$ cat config.mk
export PLATFORM = ihp-sg13g2
export DESIGN_NAME = spi_cmd_seq_flat
export DESIGN_NICKNAME = d
export VERILOG_FILES = /design/src/rtl/spi_cmd_seq_if.sv /design/src/rtl/spi_cmd_seq.sv /design/src/flat_wrapper.sv
export SDC_FILE = /design/constraint.sdc
export NUM_CORES = 1
export LEC_CHECK = 0
export BUFFER_PORTS_ARGS = -buffer_cell sg13g2_buf_2
export CORE_ASPECT_RATIO = 1.1
export CORE_MARGIN = 22
export CORE_UTILIZATION = 51
export CTS_CLUSTER_DIAMETER = 60
export DETAILED_ROUTE_END_ITERATION = 12
export GPL_TIMING_DRIVEN = 0
export PLACE_DENSITY_LB_ADDON = 0.25
export SYNTH_ARGS = -nofsm -noshare
export SYNTH_HDL_FRONTEND = slang
export SYNTH_SLANG_ARGS = --single-unit
$ cat constraint.sdc
create_clock -name clk -period 1.13 [get_ports clk]
set_input_delay 0.113 -clock clk [delete_from_list [all_inputs] [get_ports clk]]
set_output_delay 0.113 -clock clk [all_outputs]
set_load 0.02 [all_outputs]
$ cat src/rtl/spi_cmd_seq_if.sv
// spi_cmd_seq_if
//   Bundles every non-clock, non-reset signal of the SPI command sequencer:
//   the host request channel, the command channel to the SPI master, the
//   read-data return from the SPI master, the read-response channel back to
//   the host, and the busy status flag.
//
//   Modports:
//     slave  - the sequencer side (spi_cmd_seq)
//     master - the environment side (host + SPI master, or a testbench)
//
//   Signals:
//     req_vld/req_rdy/req_wr/req_addr/req_wdata  host request handshake
//     cmd_out/cmd_vld/cmd_rdy                    command word to SPI master
//     read_vld/read_data                         SPI master read return
//     rsp_vld/rsp_rdy/rsp_data/rsp_addr/
//     rsp_timeout                                read response to host
//     busy                                       FIFO non-empty or FSM active
interface spi_cmd_seq_if #(
  parameter int CMD_WIDTH  = 12,
  parameter int READ_WIDTH = 8,
  parameter int ADDR_WIDTH = 3
);

  logic                  req_vld;
  logic                  req_rdy;
  logic                  req_wr;
  logic [ADDR_WIDTH-1:0] req_addr;
  logic [READ_WIDTH-1:0] req_wdata;

  logic [CMD_WIDTH-1:0]  cmd_out;
  logic                  cmd_vld;
  logic                  cmd_rdy;

  logic                  read_vld;
  logic [READ_WIDTH-1:0] read_data;

  logic                  rsp_vld;
  logic                  rsp_rdy;
  logic [READ_WIDTH-1:0] rsp_data;
  logic [ADDR_WIDTH-1:0] rsp_addr;
  logic                  rsp_timeout;

  logic                  busy;

  modport slave (
    input  req_vld, req_wr, req_addr, req_wdata,
    input  cmd_rdy,
    input  read_vld, read_data,
    input  rsp_rdy,
    output req_rdy,
    output cmd_out, cmd_vld,
    output rsp_vld, rsp_data, rsp_addr, rsp_timeout,
    output busy
  );

  modport master (
    output req_vld, req_wr, req_addr, req_wdata,
    output cmd_rdy,
    output read_vld, read_data,
    output rsp_rdy,
    input  req_rdy,
    input  cmd_out, cmd_vld,
    input  rsp_vld, rsp_data, rsp_addr, rsp_timeout,
    input  busy
  );

endinterface

$ cat src/rtl/spi_cmd_seq.sv
// spi_cmd_seq
//   Command sequencer in front of the SPI master. Host requests are formatted
//   into {wr, addr, wr ? wdata : 0} at push time and queued in a small FIFO.
//   A four-state FSM (IDLE, ISSUE, WAIT_RD, RSP) issues one command at a time
//   on cmd_vld/cmd_rdy; reads wait for read_vld and return the data to the
//   host on rsp_vld/rsp_rdy. Only one read is ever outstanding.
//
//   Ports:
//     clk    clock
//     rst_n  asynchronous active-low reset
//     bus    spi_cmd_seq_if.slave (request, command, read return, response,
//            busy)
//
//   Optional feature macro: SPI_SEQ_TIMEOUT_EN
//     Defined   - a WAIT_RD cycle counter forces an all-ones response with
//                 rsp_timeout = 1 after TIMEOUT_CYCLES cycles without read_vld.
//     Undefined - WAIT_RD waits indefinitely and rsp_timeout is always 0.
module spi_cmd_seq #(
  parameter int CMD_WIDTH      = 12,
  parameter int READ_WIDTH     = 8,
  parameter int ADDR_WIDTH     = 3,
  parameter int FIFO_DEPTH     = 4,
  parameter int TIMEOUT_CYCLES = 1024
) (
  input  logic          clk,
  input  logic          rst_n,
  spi_cmd_seq_if.slave  bus
);

  localparam int PTR_W = $clog2(FIFO_DEPTH);

  // Reject configurations the packing and pointer-wrap logic cannot handle.
  if ((CMD_WIDTH != 1 + ADDR_WIDTH + READ_WIDTH) || (FIFO_DEPTH < 2) ||
      ((FIFO_DEPTH & (FIFO_DEPTH - 1)) != 0) || (TIMEOUT_CYCLES < 2)) begin : g_bad_params
    $error("spi_cmd_seq: illegal parameter combination");
  end

  typedef enum logic [1:0] {IDLE, ISSUE, WAIT_RD, RSP} state_t;

  state_t                state_q, state_d;

  logic [CMD_WIDTH-1:0]  mem [FIFO_DEPTH];
  logic [PTR_W-1:0]      wr_ptr, rd_ptr;
  logic [PTR_W:0]        count;
  logic                  full, empty, push, pop;
  logic [CMD_WIDTH-1:0]  push_word, head;

  logic [CMD_WIDTH-1:0]  cmd_out_q, cmd_out_d;
  logic                  cmd_vld_q, cmd_vld_d;
  logic                  rsp_vld_q, rsp_vld_d;
  logic [READ_WIDTH-1:0] rsp_data_q, rsp_data_d;
  logic [ADDR_WIDTH-1:0] rsp_addr_q, rsp_addr_d;
  logic                  rsp_timeout_q, rsp_timeout_d;
  logic                  to_hit;

  assign full      = (count == (PTR_W + 1)'(FIFO_DEPTH));
  assign empty     = (count == '0);
  assign push      = bus.req_vld && !full;
  assign head      = mem[rd_ptr];
  // Write data is zeroed for reads so the stored word is fully defined.
  assign push_word = {bus.req_wr, bus.req_addr,
                      bus.req_wr ? bus.req_wdata : {READ_WIDTH{1'b0}}};

  always_ff @(posedge clk or negedge rst_n) begin
    if (!rst_n) begin
      wr_ptr <= '0;
      rd_ptr <= '0;
      count  <= '0;
      for (int i = 0; i < FIFO_DEPTH; i++) begin
        mem[i] <= '0;
      end
    end else begin
      if (push) begin
        mem[wr_ptr] <= push_word;
        wr_ptr      <= wr_ptr + 1'b1;
      end
      if (pop) begin
        rd_ptr <= rd_ptr + 1'b1;
      end
      if (push && !pop) begin
        count <= count + 1'b1;
      end else if (pop && !push) begin
        count <= count - 1'b1;
      end
    end
  end

`ifdef SPI_SEQ_TIMEOUT_EN
  localparam int TO_W = $clog2(TIMEOUT_CYCLES);

  logic [TO_W-1:0] to_cnt_q;

  // Holds at zero outside WAIT_RD, so the first WAIT_RD cycle sees 0.
  always_ff @(posedge clk or negedge rst_n) begin
    if (!rst_n) begin
      to_cnt_q <= '0;
    end else if (state_q != WAIT_RD) begin
      to_cnt_q <= '0;
    end else begin
      to_cnt_q <= to_cnt_q + 1'b1;
    end
  end

  assign to_hit = (to_cnt_q == TO_W'(TIMEOUT_CYCLES - 1));
`else
  assign to_hit = 1'b0;
`endif

  always_ff @(posedge clk or negedge rst_n) begin
    if (!rst_n) begin
      state_q       <= IDLE;
      cmd_out_q     <= '0;
      cmd_vld_q     <= 1'b0;
      rsp_vld_q     <= 1'b0;
      rsp_data_q    <= '0;
      rsp_addr_q    <= '0;
      rsp_timeout_q <= 1'b0;
    end else begin
      state_q       <= state_d;
      cmd_out_q     <= cmd_out_d;
      cmd_vld_q     <= cmd_vld_d;
      rsp_vld_q     <= rsp_vld_d;
      rsp_data_q    <= rsp_data_d;
      rsp_addr_q    <= rsp_addr_d;
      rsp_timeout_q <= rsp_timeout_d;
    end
  end

  // read_vld is only looked at in WAIT_RD; in every other state it is dropped.
  always_comb begin
    state_d       = state_q;
    cmd_out_d     = cmd_out_q;
    cmd_vld_d     = cmd_vld_q;
    rsp_vld_d     = rsp_vld_q;
    rsp_data_d    = rsp_data_q;
    rsp_addr_d    = rsp_addr_q;
    rsp_timeout_d = rsp_timeout_q;
    pop           = 1'b0;

    case (state_q)
      IDLE: begin
        if (!empty) begin
          state_d   = ISSUE;
          cmd_out_d = head;
          cmd_vld_d = 1'b1;
        end
      end
      ISSUE: begin
        if (cmd_vld_q && bus.cmd_rdy) begin
          pop       = 1'b1;
          cmd_vld_d = 1'b0;
          if (cmd_out_q[CMD_WIDTH-1]) begin
            state_d = IDLE;
          end else begin
            rsp_addr_d = cmd_out_q[READ_WIDTH +: ADDR_WIDTH];
            state_d    = WAIT_RD;
          end
        end
      end
      WAIT_RD: begin
        // A real read_vld on the terminal count still beats the timeout.
        if (bus.read_vld) begin
          rsp_data_d    = bus.read_data;
          rsp_vld_d     = 1'b1;
          rsp_timeout_d = 1'b0;
          state_d       = RSP;
        end else if (to_hit) begin
          rsp_data_d    = '1;
          rsp_vld_d     = 1'b1;
          rsp_timeout_d = 1'b1;
          state_d       = RSP;
        end
      end
      RSP: begin
        if (bus.rsp_rdy) begin
          rsp_vld_d = 1'b0;
          state_d   = IDLE;
        end
      end
      default: begin
        state_d = IDLE;
      end
    endcase
  end

  assign bus.req_rdy     = !full;
  assign bus.cmd_out     = cmd_out_q;
  assign bus.cmd_vld     = cmd_vld_q;
  assign bus.rsp_vld     = rsp_vld_q;
  assign bus.rsp_data    = rsp_data_q;
  assign bus.rsp_addr    = rsp_addr_q;
  assign bus.rsp_timeout = rsp_timeout_q;
  assign bus.busy        = (state_q != IDLE) || !empty;

endmodule
$ cat src/flat_wrapper.sv
// flat-port wrapper written by rule: the top's interface ports become plain ports
module spi_cmd_seq_flat 
#(
  parameter int CMD_WIDTH      = 12,
  parameter int READ_WIDTH     = 8,
  parameter int ADDR_WIDTH     = 3,
  parameter int FIFO_DEPTH     = 4,
  parameter int TIMEOUT_CYCLES = 1024
)
  (clk, rst_n, bus_req_vld, bus_req_wr, bus_req_addr, bus_req_wdata, bus_cmd_rdy, bus_read_vld, bus_read_data, bus_rsp_rdy, bus_req_rdy, bus_cmd_out, bus_cmd_vld, bus_rsp_vld, bus_rsp_data, bus_rsp_addr, bus_rsp_timeout, bus_busy);
  spi_cmd_seq_if #(.CMD_WIDTH(CMD_WIDTH), .READ_WIDTH(READ_WIDTH), .ADDR_WIDTH(ADDR_WIDTH)) bus_i ();
  input  logic clk;
  input  logic rst_n;
  input wire logic [$bits(bus_i.req_vld)-1:0] bus_req_vld;
  input wire logic [$bits(bus_i.req_wr)-1:0] bus_req_wr;
  input wire logic [$bits(bus_i.req_addr)-1:0] bus_req_addr;
  input wire logic [$bits(bus_i.req_wdata)-1:0] bus_req_wdata;
  input wire logic [$bits(bus_i.cmd_rdy)-1:0] bus_cmd_rdy;
  input wire logic [$bits(bus_i.read_vld)-1:0] bus_read_vld;
  input wire logic [$bits(bus_i.read_data)-1:0] bus_read_data;
  input wire logic [$bits(bus_i.rsp_rdy)-1:0] bus_rsp_rdy;
  output wire logic [$bits(bus_i.req_rdy)-1:0] bus_req_rdy;
  output wire logic [$bits(bus_i.cmd_out)-1:0] bus_cmd_out;
  output wire logic [$bits(bus_i.cmd_vld)-1:0] bus_cmd_vld;
  output wire logic [$bits(bus_i.rsp_vld)-1:0] bus_rsp_vld;
  output wire logic [$bits(bus_i.rsp_data)-1:0] bus_rsp_data;
  output wire logic [$bits(bus_i.rsp_addr)-1:0] bus_rsp_addr;
  output wire logic [$bits(bus_i.rsp_timeout)-1:0] bus_rsp_timeout;
  output wire logic [$bits(bus_i.busy)-1:0] bus_busy;
  assign bus_i.req_vld = bus_req_vld;
  assign bus_i.req_wr = bus_req_wr;
  assign bus_i.req_addr = bus_req_addr;
  assign bus_i.req_wdata = bus_req_wdata;
  assign bus_i.cmd_rdy = bus_cmd_rdy;
  assign bus_i.read_vld = bus_read_vld;
  assign bus_i.read_data = bus_read_data;
  assign bus_i.rsp_rdy = bus_rsp_rdy;
  assign bus_req_rdy = bus_i.req_rdy;
  assign bus_cmd_out = bus_i.cmd_out;
  assign bus_cmd_vld = bus_i.cmd_vld;
  assign bus_rsp_vld = bus_i.rsp_vld;
  assign bus_rsp_data = bus_i.rsp_data;
  assign bus_rsp_addr = bus_i.rsp_addr;
  assign bus_rsp_timeout = bus_i.rsp_timeout;
  assign bus_busy = bus_i.busy;
  spi_cmd_seq #(.CMD_WIDTH(CMD_WIDTH), .READ_WIDTH(READ_WIDTH), .ADDR_WIDTH(ADDR_WIDTH), .FIFO_DEPTH(FIFO_DEPTH), .TIMEOUT_CYCLES(TIMEOUT_CYCLES)) u_core (.clk(clk), .rst_n(rst_n), .bus(bus_i));
endmodule
==> results.toml <==
[outcome]
status = "complete, but fails checks"
violations = "fanout limit"

[power_and_ir_drop]
power-per-cell-area_nw_per_um2 = 1112
swShare = 0.1870
p_leak_nw = 343.8
internal_power_mw = 7.533
ir_drop_mv = 6.395
combPwrFrac = 0.202
p_sw_mw = 1.732
power_frac_seq = 0.593
clkPwrFrac = 0.205

[detailed_routing]
antenna_left = 0
metal3_length_um = 5509
drt_pass1_iterations = 4
vias = 2437
wl_metal2_um = 6281
drc = 0
first_iter_violations = 87
vias_per_cell = 6.265
dr_wl_metal4_um = 199
wl_per_cell_um = 30.82
wl_um = 11990

[timing]
timing.fmax_mhz = 913.0
relSlewSlack = 0.9011
skew_ns = 0.004297
finalHoldWorstSlack_ns = 0.03021
hold_violations = 0
finalSetupViolCount = 0
period_needed_ns = 1.095
period_share = 0.9693
fin_setup_tns_ns = 0
worstMarginPinSlew_ns = 0.2480
drv_fanout = 1
drv_slew = 0
rsz0062_at_grt = "yes"

[final_layout]
final_cell_area_um2 = 8334
syn_to_final_growth_pct = 25.97
fin_nets = 403
final_util = 0.6556
diodes = 0
drive_above_1_share = 0.2828

[floorplanning]
fp.coreArea_um2 = 12710
die-area_um2 = 24940
die_x_um = 152.6
num_rows = 31
nWellTaps = 0
die_h_um = 163.5
num_io_pins = 54
start_util = 0.5204

[synthesis]
synth-main-ff-cell = "dfrbpq_1"
synth_area_leaders = "dfrbpq_1 61%, mux2_1 18%, mux4_1 6.9%"
netlist_top_cells_count = "82 x dfrbpq_1, 66 x mux2_1, 12 x mux4_1"
syn_area_um2 = 6615
yosysWarningCount = 1
avgSynthCellArea_um2 = 27.11
ys_ff_latch = 82
ys_seq_area_frac = 0.6072
syn_nets = 270
synthCells = 244
synth_cell_types = 26
synth_largest_area_cell = "dfrbpq_1"
synth_top_cell_area_share = 0.6072
yosysMostFrequentCell = "dfrbpq_1"

[global_route]
grt_usage = 0.06928
grt-ovfl-total = 0
grt_pass1_wl_um = 18670
grt_max_degree = 17
antenna_found_initial = 0
grt_pass1_vias = 2678

[clocking]
cts_made_buffers = 17
clockBufferDepth = 2
clkSlewWorstSetupHoldPaths_ns = 0.04
clk_latency_ns = 0.34
clock-sinks = 82
cts-root-buf = "buf_4"
h-tree-depth = 4
cts_tree = "built"

[setup_path]
r2r-end = "u_core.mem[17]"
cp-startpoint = "u_core.count[0]"
end_kind = "register"
crit_path_cell_trace = "nand2b_1 -> o21ai_1 -> buf_4 -> nor3_2 -> buf_8 -> buf_16 -> mux2_1"
critPathMaxFanout = 8
rr_worst_depth = 7
crit_type = "register to register"
worstReg2RegStart = "u_core.count[0]"
crit_required_ns = 1.35
cpMaxStageDelayCell = "dfrbpq_2"
cp_slowest_stage_delay_ns = 0.21
startpoint_type = "register"
reg2reg_slack_ns = 0.03
arrival_ns = 1.32

[hold_path]
hold_path_end = "u_core.bus.rsp_vld"
hold_path_class = "input pin to register"
hp-start = "bus_rsp_rdy"
hold_depth = 4

[placed_design]
placed_cell_area_um2 = 7268
hpwlAfterDp_um = 8293
port-buffer-count = 52
place_congestion = 0.5356

[run]
max-cap-violations = 0
[cell usage in the layout (no fill, tap or decap)]
master / instances
nor2b_1: 1
nor2_1: 4
dfrbpq_1: 78
xnor2_1: 6
nand3b_1: 1
inv_1: 17
tielo: 1
nand2_2: 1
nand2b_1: 2
mux4_1: 12
nand2_1: 10
nand4_1: 2
nor3_2: 4
mux2_2: 6
buf_2: 59
nor2_2: 2
o21ai_1: 6
dfrbpq_2: 4
a21o_1: 3
buf_8: 24
dlygate4sd2_1: 1
or2_2: 1
mux2_1: 66
buf_4: 4
nor2b_2: 2
and2_1: 11
buf_16: 3
dlygate4sd3_1: 12
buf_1: 39
or4_1: 1
a21oi_1: 6
[how the worst max path moves through the flow]
stage	slack [ns]	end
floorplan	0.009	u_core.mem[47]
global route	-0.05	u_core.mem[29]
detailed placement	-0.63	u_core.mem[17]
finish	0.03	u_core.mem[17]
global placement	-0.24	u_core.bus.rsp_data[6]
CTS	-0.02	u_core.mem[17]
[layout make-up]
class | instances | area [um^2]
repair buffers | 117 | 1279
fillers | 561 | 4378
clock buffers | 17 | 391.9
plain buffers | 8 | 117.9
multi-input cells | 147 | 2420
clock inverters | 14 | 76.20
inverters | 3 | 16.33
tie cells | 1 | 7.258
flip-flops and latches | 82 | 4024
[routing by layer]
layer / global-route usage / share of wire / up-vias
Metal4: 0.0007541 / 0.017 / 0
Metal3: 0.1106 / 0.46 / 38
Metal5: 0 / 0 / -
Metal2: 0.1742 / 0.52 / 1160
Metal1: - / - / 1239
[state kept, by name, summed over array words and instances (netlist names)]
register and cells:
u_core.bus.rsp_addr 3, u_core.rd_ptr 2, u_core.bus.cmd_out 12, u_core.wr_ptr 2
u_core.bus.rsp_data 8, u_core.count 3, u_core.bus.rsp_vld 1, u_core.state_q 2
u_core.bus.cmd_vld 1, u_core.mem 48
[worst max-delay path: cells and delay by family (launching register included)]
family                 cells  cell delay, ns
buffers and inverters      3            0.31
muxes                      1            0.16
DFF                        1            0.21
AOI/OAI and AO/OA          1            0.09
and+or+nand+nor            2            0.21
[metrics by stage]
stage | std cells | setup slack (ns) | total power, mW
6_report | 389 | 0.03471 | 9.266
5_1_grt | 389 | -0.05105 | 9.594
4_1_cts | 383 | -0.01513 | 9.246
3_5_place_dp | 321 | -0.6263 | 7.068
3_3_place_gp | 296 | -0.2414 | 6.979
2_1_floorplan | 244 | 0.008538 | 6.669
[logic make-up (layout without fill, tap and decap cells)]
family / Yosys count / after routing / share of synthesized area
AO/OA/AOI/OAI: 15 / 15 / 0.02222
XOR/XNOR: 6 / 6 / 0.01317
buffers and inverters: 14 / 159 / 0.02962
flip-flops: 82 / 82 / 0.6072
multiplexers: 84 / 84 / 0.2682
other: 1 / 1 / 0.001097
AND/OR/NAND/NOR: 42 / 42 / 0.05842
[repair_timing]
item | in CTS | in global routing
setup endpoints to repair | 69 | 68
hold buffers | 12 | 0
gates cloned | 0 | 0
resized for setup | 34 | 7
hold endpoints to repair | 21 | 0
setup buffers | 22 | 11
pin swaps | 5 | 6
[power by group through the flow]
| stage | registers, mW | logic [mW] | clock network (mW) |
|---|---|---|---|
| after floorplan | 5.41 | 1.26 | 0 |
| after global placement | 5.51 | 1.47 | 0 |
| after detailed placement | 5.52 | 1.55 | 0 |
| after CTS | 5.49 | 1.84 | 1.92 |
| after global routing | 5.56 | 2.00 | 2.03 |
| final | 5.49 | 1.87 | 1.90 |
Note: power is estimated with default switching activity, not from simulation.
